<file path="src/rtl/alm_pkg.sv">
// Shared types and default sizing for the ALM accumulation slice.
//   state_t   : accumulator FSM states
//   DEF_*     : default operand / accumulator / counter widths
package alm_pkg;

  localparam int unsigned DEF_N     = 16;
  localparam int unsigned DEF_ACC_W = 40;
  localparam int unsigned DEF_CNT_W = 8;

  typedef enum logic [1:0] {
    IDLE  = 2'd0,
    ACCUM = 2'd1,
    HOLD  = 2'd2
  } state_t;

endpackage

</file>
<file path="src/rtl/sat_add.sv">
// Unsigned saturating adder.
//   a, b : W-bit unsigned operands
//   sum  : a+b, clamped to all-ones on carry-out
//   ovf  : carry-out of the unclamped addition
module sat_add #(
  parameter int unsigned W = 8
) (
  input  logic [W-1:0] a,
  input  logic [W-1:0] b,
  output logic [W-1:0] sum,
  output logic         ovf
);

  logic [W:0] full;

  assign full = {1'b0, a} + {1'b0, b};
  assign ovf  = full[W];
  assign sum  = full[W] ? '1 : full[W-1:0];

endmodule

</file>
<file path="src/rtl/alm_dot_accum.sv">
// Saturating dot-product accumulator behind the ALM approximate multiplier.
//   clk, rst_n          : clock, synchronous active-low reset
//   in_valid/in_ready   : product beat handshake (in_ready low only in HOLD)
//   in_prod, in_last    : 2N-bit unsigned product, end-of-vector flag
//   clr                 : abort a partial accumulation (ignored in HOLD)
//   out_valid/out_ready : result handshake (out_valid high in HOLD)
//   out_acc/cnt/ovf     : registered sum, beat count, sticky saturation flag
module alm_dot_accum
  import alm_pkg::*;
#(
  parameter int unsigned N     = DEF_N,
  parameter int unsigned ACC_W = DEF_ACC_W,
  parameter int unsigned CNT_W = DEF_CNT_W
) (
  input  logic             clk,
  input  logic             rst_n,
  input  logic             in_valid,
  output logic             in_ready,
  input  logic [2*N-1:0]   in_prod,
  input  logic             in_last,
  input  logic             clr,
  output logic             out_valid,
  input  logic             out_ready,
  output logic [ACC_W-1:0] out_acc,
  output logic [CNT_W-1:0] out_cnt,
  output logic             out_ovf
);

  state_t           state, state_n;
  logic [ACC_W-1:0] acc, acc_n, acc_base, acc_sum;
  logic [CNT_W-1:0] cnt, cnt_n, cnt_base, cnt_sum;
  logic             ovf, ovf_n, acc_carry, cnt_carry, beat_ovf;
  logic [ACC_W-1:0] out_acc_n;
  logic [CNT_W-1:0] out_cnt_n;
  logic             out_ovf_n;
  logic             beat, take, fresh;

  // Handshake flags depend on state only.
  assign in_ready  = (state != HOLD);
  assign out_valid = (state == HOLD);
  assign beat      = in_valid && in_ready;
  assign take      = out_valid && out_ready;

  // A beat in IDLE starts a new vector: sum, count and flag restart from zero.
  assign fresh    = (state == IDLE);
  assign acc_base = fresh ? '0 : acc;
  assign cnt_base = fresh ? '0 : cnt;
  assign beat_ovf = (!fresh && ovf) || acc_carry || cnt_carry;

  sat_add #(.W(ACC_W)) u_acc_add (
    .a   (acc_base),
    .b   (ACC_W'(in_prod)),
    .sum (acc_sum),
    .ovf (acc_carry)
  );

  sat_add #(.W(CNT_W)) u_cnt_add (
    .a   (cnt_base),
    .b   (CNT_W'(1)),
    .sum (cnt_sum),
    .ovf (cnt_carry)
  );

  // State and datapath registers.
  always_ff @(posedge clk) begin
    if (!rst_n) begin
      state   <= IDLE;
      acc     <= '0;
      cnt     <= '0;
      ovf     <= 1'b0;
      out_acc <= '0;
      out_cnt <= '0;
      out_ovf <= 1'b0;
    end else begin
      state   <= state_n;
      acc     <= acc_n;
      cnt     <= cnt_n;
      ovf     <= ovf_n;
      out_acc <= out_acc_n;
      out_cnt <= out_cnt_n;
      out_ovf <= out_ovf_n;
    end
  end

  // Next-state and next-value logic.
  always_comb begin
    state_n   = state;
    acc_n     = acc;
    cnt_n     = cnt;
    ovf_n     = ovf;
    out_acc_n = out_acc;
    out_cnt_n = out_cnt;
    out_ovf_n = out_ovf;
    case (state)
      IDLE, ACCUM: begin
        // clr beats a coincident beat: the beat is dropped.
        if (clr) begin
          state_n = IDLE;
          acc_n   = '0;
          cnt_n   = '0;
          ovf_n   = 1'b0;
        end else if (beat) begin
          acc_n = acc_sum;
          cnt_n = cnt_sum;
          ovf_n = beat_ovf;
          if (in_last) begin
            state_n   = HOLD;
            out_acc_n = acc_sum;
            out_cnt_n = cnt_sum;
            out_ovf_n = beat_ovf;
          end else begin
            state_n = ACCUM;
          end
        end
      end
      HOLD: begin
        if (take) begin
          state_n = IDLE;
          acc_n   = '0;
          cnt_n   = '0;
          ovf_n   = 1'b0;
        end
      end
      default: begin
        state_n = IDLE;
        acc_n   = '0;
        cnt_n   = '0;
        ovf_n   = 1'b0;
      end
    endcase
  end

endmodule

</file>
<file path="config.mk">
export PLATFORM = ihp-sg13g2
export DESIGN_NAME = alm_dot_accum
export DESIGN_NICKNAME = d
export VERILOG_FILES = /design/src/rtl/alm_pkg.sv /design/src/rtl/sat_add.sv /design/src/rtl/alm_dot_accum.sv
export SDC_FILE = /design/constraint.sdc
export NUM_CORES = 1
export LEC_CHECK = 0
export BUFFER_PORTS_ARGS = -buffer_cell sg13g2_buf_4
export CORE_MARGIN = 24
export CORE_UTILIZATION = 40
export CTS_CLUSTER_DIAMETER = 100
export CTS_CLUSTER_SIZE = 6
export DETAILED_ROUTE_END_ITERATION = 12
export MAX_ROUTING_LAYER = Metal4
export PLACE_DENSITY = 0.68
export SKIP_LAST_GASP = 1
export SYNTH_ARGS = -nofsm -noshare
export SYNTH_HDL_FRONTEND = slang
export SYNTH_SLANG_ARGS = --single-unit
</file>
<file path="constraint.sdc">
create_clock -name clk -period 1.9 [get_ports clk]
set_input_delay 0.19 -clock clk [delete_from_list [all_inputs] [get_ports clk]]
set_output_delay 0.19 -clock clk [all_outputs]
set_load 0.005 [all_outputs]
</file>
==> results of run 1 <==
[final cells by class]
type	instances	area, um2
multi-input cells	812	8250
tie cells	100	726
clock inverters	12	65.3
clock buffers	17	749
flip-flops and latches	100	4900
inverters	39	212
fillers	1971	14800
repair buffers	383	3990
[metrics by stage]
| step | utilization [%] | worst slack (ns) | total power [mW] | hold slack [ns] | std cells |
|---|---|---|---|---|---|
| 2_1_floorplan | - | -0.0145 | 3.32 | 0.274 | 1158 |
| 5_1_grt | 56.1 | -0.350 | 5.81 | 0.0738 | 1463 |
| 4_1_cts | 54.9 | -0.200 | 5.64 | 0.0750 | 1435 |
| 6_report | 56.1 | -0.213 | 5.62 | 0.0930 | 1463 |
| 3_5_place_dp | 50.7 | -0.238 | 3.62 | 0.305 | 1393 |
| 3_3_place_gp | 50.7 | -0.188 | 3.61 | 0.294 | 1393 |
[cell usage in the layout (no fill, tap or decap), types with 21 or more instances in the layout]
cell / netlist / final
sg13g2_a221oi_1: 27 / 27
sg13g2_tiehi: 1 / 100
sg13g2_nor2_2: 2 / 24
sg13g2_nand3_1: 39 / 39
sg13g2_dfrbpq_1: 100 / 98
sg13g2_buf_4: 3 / 95
sg13g2_nor3_1: 54 / 36
sg13g2_o21ai_1: 114 / 114
sg13g2_buf_2: 13 / 37
sg13g2_buf_16: 0 / 21
sg13g2_xnor2_1: 40 / 40
sg13g2_a21oi_1: 76 / 62
sg13g2_nand2_1: 96 / 77
sg13g2_buf_1: 87 / 230
sg13g2_nor2b_1: 21 / 21
sg13g2_and2_1: 30 / 30
sg13g2_a22oi_1: 46 / 46
sg13g2_inv_1: 39 / 51
sg13g2_nor2_1: 143 / 121
[power groups by stage]
stage                     logic (mW)  registers, mW  clock network (mW)
final                          0.672           2.97                1.98
after global routing           0.740           2.97                2.10
after CTS                      0.650           2.97                2.02
after detailed placement       0.622           2.99                   0
after global placement         0.614           2.99                   0
after floorplan                0.342           2.98                   0
[registers in the layout, indices dropped and copies added, names as in the netlist]
| register | flops |
|---|---|
| acc | 40 |
| out_ovf | 1 |
| out_cnt | 8 |
| state | 2 |
| ovf | 1 |
| cnt | 8 |
| out_acc | 40 |
[cells by family (layout without fill, tap and decap cells)]
logic type / count (synthesis) / after routing / synth area share (%)
multiplexers: 9 / 9 / 1.18
other: 1 / 100 / 0.0525
XOR/XNOR: 56 / 56 / 5.88
AND/OR/NAND/NOR: 467 / 467 / 28.9
AO/OA/AOI/OAI: 280 / 280 / 20.6
buffers and inverters: 146 / 451 / 7.96
flip-flops: 100 / 100 / 35.5
[path summary, 6_finish.rpt]
| kind | startpoint | endpoint |
|---|---|---|
| worst max-delay path | state[1] | acc[36] |
| worst min-delay path | rst_n | out_acc[32] |
| worst min register to register | out_cnt[6] | out_cnt[6] |
| worst max register to register | state[1] | acc[36] |
[synthesized netlist by cell type]
master	n
sg13g2_and3_1	7
sg13g2_nand2_1	96
sg13g2_nor3_1	54
sg13g2_dfrbpq_1	100
sg13g2_tiehi	1
sg13g2_nand2b_1	16
sg13g2_buf_1	87
sg13g2_a21oi_1	76
sg13g2_buf_4	3
sg13g2_a21oi_2	5
sg13g2_nor4_1	19
sg13g2_nand4_1	10
sg13g2_or3_1	5
sg13g2_buf_8	4
sg13g2_xor2_1	16
sg13g2_a221oi_1	27
sg13g2_nor2_1	143
sg13g2_xnor2_1	40
sg13g2_nand3b_1	5
sg13g2_a21o_1	12
sg13g2_buf_2	13
sg13g2_or2_1	11
sg13g2_a22oi_1	46
sg13g2_or4_1	2
sg13g2_nor2_2	2
sg13g2_nor2b_1	21
sg13g2_mux2_1	9
sg13g2_o21ai_1	114
sg13g2_and2_1	30
sg13g2_and4_1	4
sg13g2_inv_1	39
sg13g2_nand3_1	39
sg13g2_nor4_2	3
[critical path: stages (launching register included)]
cell             delay, ns
sg13g2_dfrbpq_2       0.20
sg13g2_buf_1          0.08
sg13g2_o21ai_1        0.08
sg13g2_a221oi_1       0.16
sg13g2_a221oi_1       0.11
sg13g2_buf_2          0.12
sg13g2_nor2_2         0.08
sg13g2_buf_1          0.09
sg13g2_a221oi_1       0.11
sg13g2_nor4_2         0.13
sg13g2_nand3_1        0.11
sg13g2_buf_4          0.11
sg13g2_buf_8          0.08
sg13g2_a21oi_2        0.12
sg13g2_buf_1          0.11
sg13g2_mux2_2         0.19
sg13g2_a22oi_1        0.08
sg13g2_nor2_1         0.04
[routing by layer]
metal   share of wire, %  global-route usage, %  vias up
Metal2                53                   21.0     3763
Metal4               4.5                  0.256        0
Metal5                 0                      -        -
Metal1                 -                      -     4440
Metal3                42                   13.1      260
[repair_timing]
item,CTS,global route
hold buffers,0,0
pin swaps,89,49
setup buffers,17,32
resized for setup,87,28
setup endpoints to repair,82,82
==> results by stage, run 1 <==
Run status:
- The flow ran to the end, but the final reports show violations.
- The final reports fail on fanout limit, setup timing.

Flow run:
- Across the run, the number of max-cap violations was 0.

Clock tree:
- The root buffer cell is sg13g2_buf_8.
- The CTS tree is built.
- TritonCTS created 17 clock buffers.
- The clock passes through at most 2 buffers.
- The H-tree was split into 4 levels.
- For the worst-skew pair, the clock arrives at the later sink with an insertion delay of 0.30 ns.
- The clock-pin slew on the worst setup and hold paths is 0.03 ns.
- The clock net in this run drives a total of 100 sinks.

Yosys:
- Ranked by total cell area, the synthesized netlist is headed by sg13g2_dfrbpq_1, sg13g2_nor2_1, sg13g2_o21ai_1.
- The cell area that synthesis handed to floorplanning was 13800 um2.
- The synthesized netlist contains 33 unique library cells.
- The count of synthesis-stage warnings from yosys is 1.
- Of all cell types, the one taking the most synthesized area is sg13g2_dfrbpq_1.
- The share of Yosys cell area claimed by the top area cell type is 35.5%.
- The number of instances in the synthesized netlist is 1059.
- The total of flip-flops plus latches after synthesis is 100.
- Dividing the synthesized area by the synthesized cell count gives 13.0 um2.
- The share of the Yosys chip area taken by registers is 35.5%.

Timing:
- The maximum clock rate is 0.473 GHz.
- The relative max-transition margin is 88.3%.
- The count of pins over their slew limit came to 0.
- The transition time at the pin with the least slew margin is 0.293 ns.
- In the post-route analysis, the smallest setup slack over all paths is -0.213 ns.
- The part of the cycle the worst path needs is 111%.
- Setup repair after global routing could not meet its margin everywhere.
- The minimum period implied by the final worst setup slack is 2.11 ns.
- The max-fanout violation count is 1.
- The total negative slack is -11.22 ns.
- Setup violations remaining at the end of the flow were counted as 82.
- The number of endpoints with negative hold slack in the final report came to 0.
- The worst setup skew after layout is 0.00420 ns.

Die:
- The starting utilization of the core area is 41.0%.
- The number of tap instances is 0.
- The die boundary width is 234 um.
- The floorplan step defined a core boundary enclosing 33700 um2.
- The count of standard-cell rows is 48.
- The area enclosed by the die boundary is 54700 um2.
- The number of primary I/O pins is 89.
- The overall die height is 234 um.

Route:
- Dividing the detail-routed via count by the number of cells gives 5.78.
- Dividing the detail-routed wire length by the instance count gives 24.1 um.
- The starting DRC count in detailed routing is 470.
- Summing over every cut layer, the via total after detailed routing is 8463.
- After detailed routing, the number of remaining DRC violations is 0.
- The Metal3 routed wirelength is 14900 um.
- The antenna violation net count after detailed routing is 0.
- The detailed-route wire length is 35300 um.
- The routed length on Metal2 is 18900 um.
- The routed length on Metal4 is 1580 um.
- The length of the first detailed-routing pass in iterations is 4.

Place:
- Input and output buffers added on the ports amount to 88.
- The placer's final routability congestion estimate is 0.631.
- The wire-length estimate of the detail-placed layout is 27500 um.
- The area of placed instances is 17100 um2.

GRT:
- The overflow left after global routing is 0.
- The via count of the first global-routing pass is 8413.
- The number of antenna violations at the first check in global routing is 0.
- The total routing resource utilization after global routing is 11.6%.
- The pin count of the biggest net entering global routing is 17.
- The first global-routing pass estimated 53800 um of wire.

Power:
- The cell area power density is 297 nW/um2.
- The clock network accounts for 35.2% of the total power.
- Combinational logic burns 12.0% of the power.
- Internal power comes to 4.51 mW.
- The analysis attributes to net switching a power of 1.11 mW.
- The switching power as a share of total power is 19.8%.
- Sequential cells burn 52.8% of the power.
- The standby leakage power is 1020 nW.
- The largest vdd supply drop is 9940 uV.

Critical path:
- The worst setup path is of the flop to flop kind.
- The data arrival time of the critical path is 2.29 ns.
- Data on the critical path is required at its endpoint by 2.08 ns.
- The worst setup path is launched from a flop.
- The type of destination of the critical path is a flop.
- The worst reg-to-reg setup slack is -0.21 ns.
- The worst-case reg-to-reg path depth is 17.
- Of all nets on the critical path, the largest fanout is 5.

Worst hold path:
- In this run the worst hold path is classified as primary input to flop.
- The worst hold path was traced through 2 stages.

Cells and area:
- The synthesis-to-finish area growth is 36.8%.
- Of the cells placed in the final design, the portion with a size suffix greater than 1 is 18.1%.
- Once layout is done, the placed cells without fillers occupy 18900 um2.
- 0 antenna diodes ended up in the layout.
- In the final design database the tool counted 1491 nets.
No activity file was read; power rests on OpenSTA's default activity.
==> run 2: changes to the inputs <==
--- a/config.mk
+++ b/config.mk
@@ -5,14 +5,15 @@
 export SDC_FILE = /design/constraint.sdc
 export NUM_CORES = 1
 export LEC_CHECK = 0
-export BUFFER_PORTS_ARGS = -buffer_cell sg13g2_buf_4
+export BUFFER_PORTS_ARGS = -buffer_cell sg13g2_buf_2
 export CORE_MARGIN = 24
 export CORE_UTILIZATION = 40
 export CTS_CLUSTER_DIAMETER = 100
 export CTS_CLUSTER_SIZE = 6
 export DETAILED_ROUTE_END_ITERATION = 12
+export GPL_TIMING_DRIVEN = 1
 export MAX_ROUTING_LAYER = Metal4
-export PLACE_DENSITY = 0.68
+export PLACE_DENSITY = 0.66
 export SKIP_LAST_GASP = 1
 export SYNTH_ARGS = -nofsm -noshare
 export SYNTH_HDL_FRONTEND = slang
==> constraint.sdc (replaced) <==
create_clock -name clk -period 2.3 [get_ports clk]
set_input_delay 0.23 -clock clk [delete_from_list [all_inputs] [get_ports clk]]
set_output_delay 0.23 -clock clk [all_outputs]
set_load 0.005 [all_outputs]
==> results by stage, run 2 (synthesis results as in run 1) <==
Worst hold path:
- In this run the worst hold path is classified as primary input to flop.
- The worst hold endpoint is state[1].
- The worst hold path cell count is 3.
- The launch point of the worst hold path is out_ready.

Cells and area:
- In the layout the commonest cells are sg13g2_nor2_1, sg13g2_o21ai_1, sg13g2_buf_1.
- The proportion of layout cells with a drive suffix above 1 is 11.7%.
- The multi-input combinational cells in the finished layout cover a total of 7830 um2.
- In the final layout, the registers with the most flip-flops are acc: 40 flops, out_acc: 40 flops.
- The sequential cell area is 4900 um2.
- The total of fill cells in the finished design is 2094.
- The synthesis-to-finish area growth is 19.1%.
- Leaving out fill and tap cells, the most frequent cell in the layout is sg13g2_nor2_1.
- The antenna diode count is 0.
- The count of nets after finishing is 1336.

Route:
- After detailed routing, the total wire length is 33400 um.
- The routed length on Metal2 is 17600 um.
- After the first detailed-routing iteration, the DRC count stood at 394.
- The routed layout has 7945 vias.
- The number of DRC violations after detailed routing is 0.
- Once detail routing completed, the nets flagged for antenna violations numbered 0.
- The routed length on Metal4 is 1220 um.
- The per-cell via count in the routed design is 6.07.
- After detailed routing, the average wire length per cell comes to 25.5 um.
- Before antenna repair, the detailed router went through 4 iterations.
- Summed over all nets, wire length on Metal3 after detailed routing comes to 14600 um.

Timing:
- Between clock sinks in the finished design, the worst skew comes to 0.00270 ns.
- The transition time at the pin with the least slew margin is 0.493 ns.
- The total negative slack is 0 ns.
- Measured against its own limit, the worst slew margin works out to 80.3%.
- For the finished layout, the period the worst path requires is 2.19 ns.
- The max-fanout violation count is 1.
- The number of endpoints with negative hold slack in the final report is 0.
- The part of the cycle the worst path needs is 95.2%.
- The maximum clock rate is 0.457 GHz.
- Setup violations remaining at the end of the flow were counted as 0.
- The setup slack after layout is 0.110 ns.
- The count of pins over their slew limit is 0.

Critical path:
- For this design, the slowest cell found on the critical path is sg13g2_or4_1.
- The endpoint identified for the worst register-to-register timing path is acc[33].
- Among cell families on the critical path, the largest total delay comes from buffers and inverters.
- The type of destination of the critical path is a flop.
- In this run the critical register-to-register path is launched from state[1].
- Traced cell by cell, the critical path runs through nor2_2, buf_8, buf_8, buf_1, o21ai_1, o21ai_1, nand3_1, buf_2, or4_1, nand2_1, a22oi_1, buf_2, a21oi_2, buf_2, buf_1, o21ai_1, a21oi_1.
- The worst setup path is launched from a flop.
- In this design, the stage delay of the slowest critical-path cell is 0.24 ns.
- Of all nets on the critical path, the largest fanout is 8.
- The setup path with the least slack is of type flop to flop.
- The worst-case reg-to-reg path depth is 17.
- Data arrives at the worst endpoint at 2.36 ns.
- The combined buffer and inverter count along the critical path is 7.
- Data on the critical path is required at its endpoint by 2.47 ns.
- Across all register-to-register paths, the minimum setup slack is 0.11 ns.

Die:
- The count of standard-cell rows is 48.
- The die covers 54700 um2.
- The region available for standard cell placement spans 33700 um2.
- For this design the top-level I/O count stands at 89.
- The overall die height is 234 um.
- The initial utilization of the core area, before any placement, comes to 41.0%.
- The number of tap instances is 0.
- The die boundary width is 234 um.

Clock tree:
- The worst-case clock buffer depth is 2.
- The root buffer cell is sg13g2_buf_8.
- The clock drives 100 sinks.
- The CTS tree is built.
- The number of H-tree levels is 4.
- In this run, CTS created clock tree buffers numbering 17.
- The latest clock arrival within the worst-skew pair is 0.30 ns.
- After clock tree synthesis, the clock-pin slew on the worst setup and hold paths is 0.03 ns.

GRT:
- The overflow left after global routing is 0.
- Entering global routing, the biggest net connects 17 pins.
- The first global-routing pass estimated 50800 um of wire.
- The number of antenna violations at the first check in global routing is 0.
- The total routing resource utilization after global routing is 11.0%.
- The via count of the first global-routing pass is 7833.

Flow run:
- The tool flagged a number of max-cap violations equal to 0.

Power:
- The power consumption is 4.52 mW.
- The cell area power density is 275 nW/um2.
- The standby leakage power is 1140 nW.
- IR analysis of the VDD net gives a maximum drop of 4980 uV.

Run status:
- The checks that failed: fanout limit.
- The run finished, with violations left.

Place:
- The placer's final routability congestion estimate is 0.638.
- The wire-length estimate of the detail-placed layout is 26500 um.
- Timing analysis after detailed placement gives a worst setup slack of -0.0604 ns.
- The number of buffers added on ports is 88.
[run 2: metal layers]
| metal | global-route usage (%) | share of wire, % | vias up |
|---|---|---|---|
| Metal1 | - | - | 4119 |
| Metal2 | 19.4 | 53 | 3618 |
| Metal3 | 12.6 | 44 | 208 |
| Metal4 | 0.415 | 3.7 | 0 |
| Metal5 | - | 0 | - |
[run 2: through the flow]
| stage | util (%) | std cells | hold slack (ns) | cell area (um2) |
|---|---|---|---|---|
| final | 48.8 | 1308 | 0.159 | 16500 |
| after global routing | 48.8 | 1308 | 0.144 | 16500 |
| after CTS | 48.3 | 1292 | 0.131 | 16300 |
| after detailed placement | 45.9 | 1263 | 0.299 | 15500 |
| after global placement | 45.9 | 1263 | 0.293 | 15500 |
| after floorplan | - | 1158 | 0.274 | 14500 |
[run 2: final cells by class]
class                           count  area share [%]
Clock inverter                     12           0.397
Inverter                           39            1.29
Clock buffer                       17            4.55
Timing Repair Buffer              228            12.0
Multi-Input combinational cell    812            47.6
Sequential cell                   100            29.8
Tie cell                          100            4.41
[run 2: worst min-delay path, cell delays in order]
cell and delay, ns:
sg13g2_buf_2 0.05, sg13g2_nand2b_1 0.08, sg13g2_a21oi_1 0.06
[run 2: how the worst max path moves through the flow]
| stage | start | endpoint | slack (ns) | cells past startpoint |
|---|---|---|---|---|
| floorplan | in_prod[2] | out_acc[25] | 0.35 | 14 |
| global placement | in_prod[1] | out_acc[31] | 0.0001 | 14 |
| detailed placement | in_prod[1] | out_acc[31] | -0.06 | 14 |
| CTS | state[0] | out_acc[35] | 0.02 | 14 |
| global route | state[1] | acc[18] | -0.06 | 14 |
| finish | state[1] | acc[33] | 0.11 | 17 |
[run 2: where the power goes]
group	total, mW	switching [mW]	internal [mW]
Sequential	2.46	0.0324	2.42
Clock	1.63	0.567	1.06
Combinational	0.439	0.276	0.163
Total	4.52	0.876	3.65
[run 2: what timing repair did]
| action | 4_1_cts | 5_1_grt |
|---|---|---|
| setup buffers | 0 | 17 |
| pin swaps | 0 | 21 |
| hold buffers | 0 | 0 |
| hold endpoints to repair | 0 | 0 |
| endpoints found under the setup margin | 3 | 81 |
| resized for setup | 1 | 14 |
==> run 3: changes to the inputs <==
--- a/config.mk
+++ b/config.mk
@@ -5,7 +5,7 @@
 export SDC_FILE = /design/constraint.sdc
 export NUM_CORES = 1
 export LEC_CHECK = 0
-export BUFFER_PORTS_ARGS = -buffer_cell sg13g2_buf_2
+export BUFFER_PORTS_ARGS = -buffer_cell sg13g2_buf_4
 export CORE_MARGIN = 24
 export CORE_UTILIZATION = 40
 export CTS_CLUSTER_DIAMETER = 100
==> results by stage, run 3 (synthesis results as in run 1) <==
Route:
- The Metal3 routed wirelength is 15000 um.
- The count of nets left with antenna violations once routing finished came out at 0.
- The detailed router used layers up to and including Metal4.
- The routed layout has 7973 vias.
- For this block, wires on Metal2 add up to 17600 um.
- The per-cell via count in the routed design is 6.04.
- In the routed design, unresolved DRC markers number 0.
- The routed length on Metal4 is 1170 um.
- For this block, the routed nets add up to 33800 um of wire.
- The pre-antenna-repair detailed-routing pass consisted of 5 iterations.
- The wire length per cell is 25.6 um.
- For this block, the initial DRC count from the detailed router was 377.

Cells and area:
- Cells with a size suffix above 1 make up 12.4% of the layout.
- Summing all flip-flop and latch instances after layout gives 4910 um2.
- After filler insertion, the fill cell instance count of the layout stands at 2067.
- Summing all multi-input logic gate instances after layout gives 7880 um2.
- The antenna diode count is 0.
- Leaving out fill and tap cells, the most frequent cell in the layout is sg13g2_nor2_1.
- From synthesis to final layout, the design area changed by 23.8%.
- The top cell types in the final layout, fill and taps aside, are sg13g2_nor2_1, sg13g2_buf_1, sg13g2_o21ai_1.
- In the final layout, the registers with the most flip-flops are acc: 40 flops, out_acc: 40 flops.
- After routing the design area is 17100 um2.
- The count of nets after finishing is 1349.
- The finished layout holds 1321 standard cells, fillers aside.

Power:
- The largest vdd supply drop is 13100 uV.
- In this run the power density over the cells is 267 nW/um2.
- The standby leakage power is 1110 nW.

Place:
- The detailed-placement wirelength estimate is 26400 um.
- The count of placed standard cells including taps is 1254.
- The placer's final routability congestion estimate is 0.630.
- During placement, the flow inserted port buffers numbering 88.
- Summing all placed instances gives a cell area of 15900 um2.

Die:
- The die boundary width is 234 um.
- The core outline area is 33700 um2.
- The die covers 54700 um2.
- The number of tap instances is 0.
- The overall die height is 234 um.
- The number of primary I/O pins is 89.
- The starting utilization of the core area is 41.0%.
- The floorplan has 48 rows.

Timing:
- The total setup violations reported at the end of the flow is 0.
- The minimum period implied by the final worst setup slack is 2.22 ns.
- The tightest hold path in the finished design has a slack of 0.170 ns.
- The count of pins over their slew limit is 0.
- The part of the cycle the worst path needs is 96.6%.
- The number of endpoints with negative hold slack in the final report is 0.
- Headroom to the max-slew limit came out at 80.2%.
- Timing would allow up to 0.450 GHz.
- Across the routed clock network, the largest skew measured is 0.0118 ns.
- In the final timing run, aggregate negative setup slack is 0 ns.
- The max-fanout violation count is 1.
- Setup repair after global routing could not meet its margin everywhere.
- The transition time at the pin with the least slew margin is 0.497 ns.

GRT:
- The overflow left after global routing is 0.
- The total routing resource utilization after global routing is 11.2%.
- The number of antenna violations at the first check in global routing came to 0.
- Entering global routing, the biggest net connects 17 pins.
- The via count of the first global-routing pass came to 7819.
- The first global-routing pass estimated 51600 um of wire.

Critical path:
- The type of element launching the critical path is a flop.
- The maximum fanout along the worst path is 5.
- The worst setup path is captured at a flop.
- Data on the critical path is required at its endpoint by 2.47 ns.
- For the worst setup path, the data arrival time is 2.40 ns.
- The classification of the worst setup path is flop to flop.
- The setup check on the worst reg-to-reg path leaves a slack of 0.08 ns.

Clock tree:
- The clock sink total is 100.
- The CTS tree is built.
- The H-tree generated during clock tree synthesis spans 4 levels.
- After clock tree synthesis, the clock-pin slew on the worst setup and hold paths is 0.03 ns.
- Clock tree synthesis selected as its root buffer the cell sg13g2_buf_8.
- The longest clock path from root to sink contains 2 buffers.
- Clock latency on the worst-skew pair, taken at its later pin, is 0.31 ns.
- The number of buffers created by CTS is 17.

Run status:
- The final reports fail on fanout limit.
- The run finished, with violations left.

Worst hold path:
- In this run the worst hold path is classified as primary input to flop.

Flow run:
- The count of maximum capacitance violations is 0.
## run 3: critical path, stage by stage (launching register included)
cell and delay [ns]:
sg13g2_dfrbpq_2 0.20, sg13g2_a22oi_1 0.13, sg13g2_o21ai_1 0.12, sg13g2_a221oi_1 0.21
sg13g2_buf_2 0.16, sg13g2_nand2_2 0.06, sg13g2_a22oi_1 0.21, sg13g2_a21o_1 0.23
sg13g2_a21o_1 0.21, sg13g2_a21oi_1 0.11, sg13g2_nor4_2 0.19, sg13g2_mux2_1 0.20
sg13g2_nor2_1 0.06
## run 3: cell type report
class,instances,share of cell area [%]
multi-input cells,812,46.1
flip-flops and latches,100,28.7
repair buffers,241,15.0
clock buffers,17,4.38
tie cells,100,4.24
inverters,39,1.24
clock inverters,12,0.382
## run 3: final timing paths
kind / start / endpoint / depth (start not counted)
min reg2reg: out_cnt[6] / out_cnt[6] / 2
max reg2reg: acc[1] / out_acc[25] / 12
min: in_valid / state[0] / 3
max: acc[1] / out_acc[25] / 12
## run 3: what timing repair did
item | CTS | global route
setup endpoints to repair | 6 | 82
gates resized for setup | 1 | 26
hold buffers | 0 | 0
pin swaps | 3 | 32
setup buffers | 3 | 35
## run 3: through the flow
stage               utilization [%]  total power [mW]  setup WS, ns
global route                   50.7              4.72       -0.0922
CTS                            49.6              4.58        0.0104
detailed placement             47.1              2.94        -0.157
floorplan                         -              2.75         0.346
global placement               47.1              2.94        -0.104
finish                         50.7              4.56        0.0774
## run 3: power by group
| group | total, mW | internal [mW] | switching (mW) |
|---|---|---|---|
| combinational | 0.479 | 0.196 | 0.283 |
| clock | 1.62 | 1.06 | 0.566 |
| sequential | 2.46 | 2.43 | 0.0337 |
## run 3: per-layer routing
metal | vias to the layer above | global-route usage [%]
Metal1 | 4146 | -
Metal2 | 3638 | 20.1
Metal3 | 189 | 12.9
Metal4 | 0 | 0.120
Metal5 | - | -
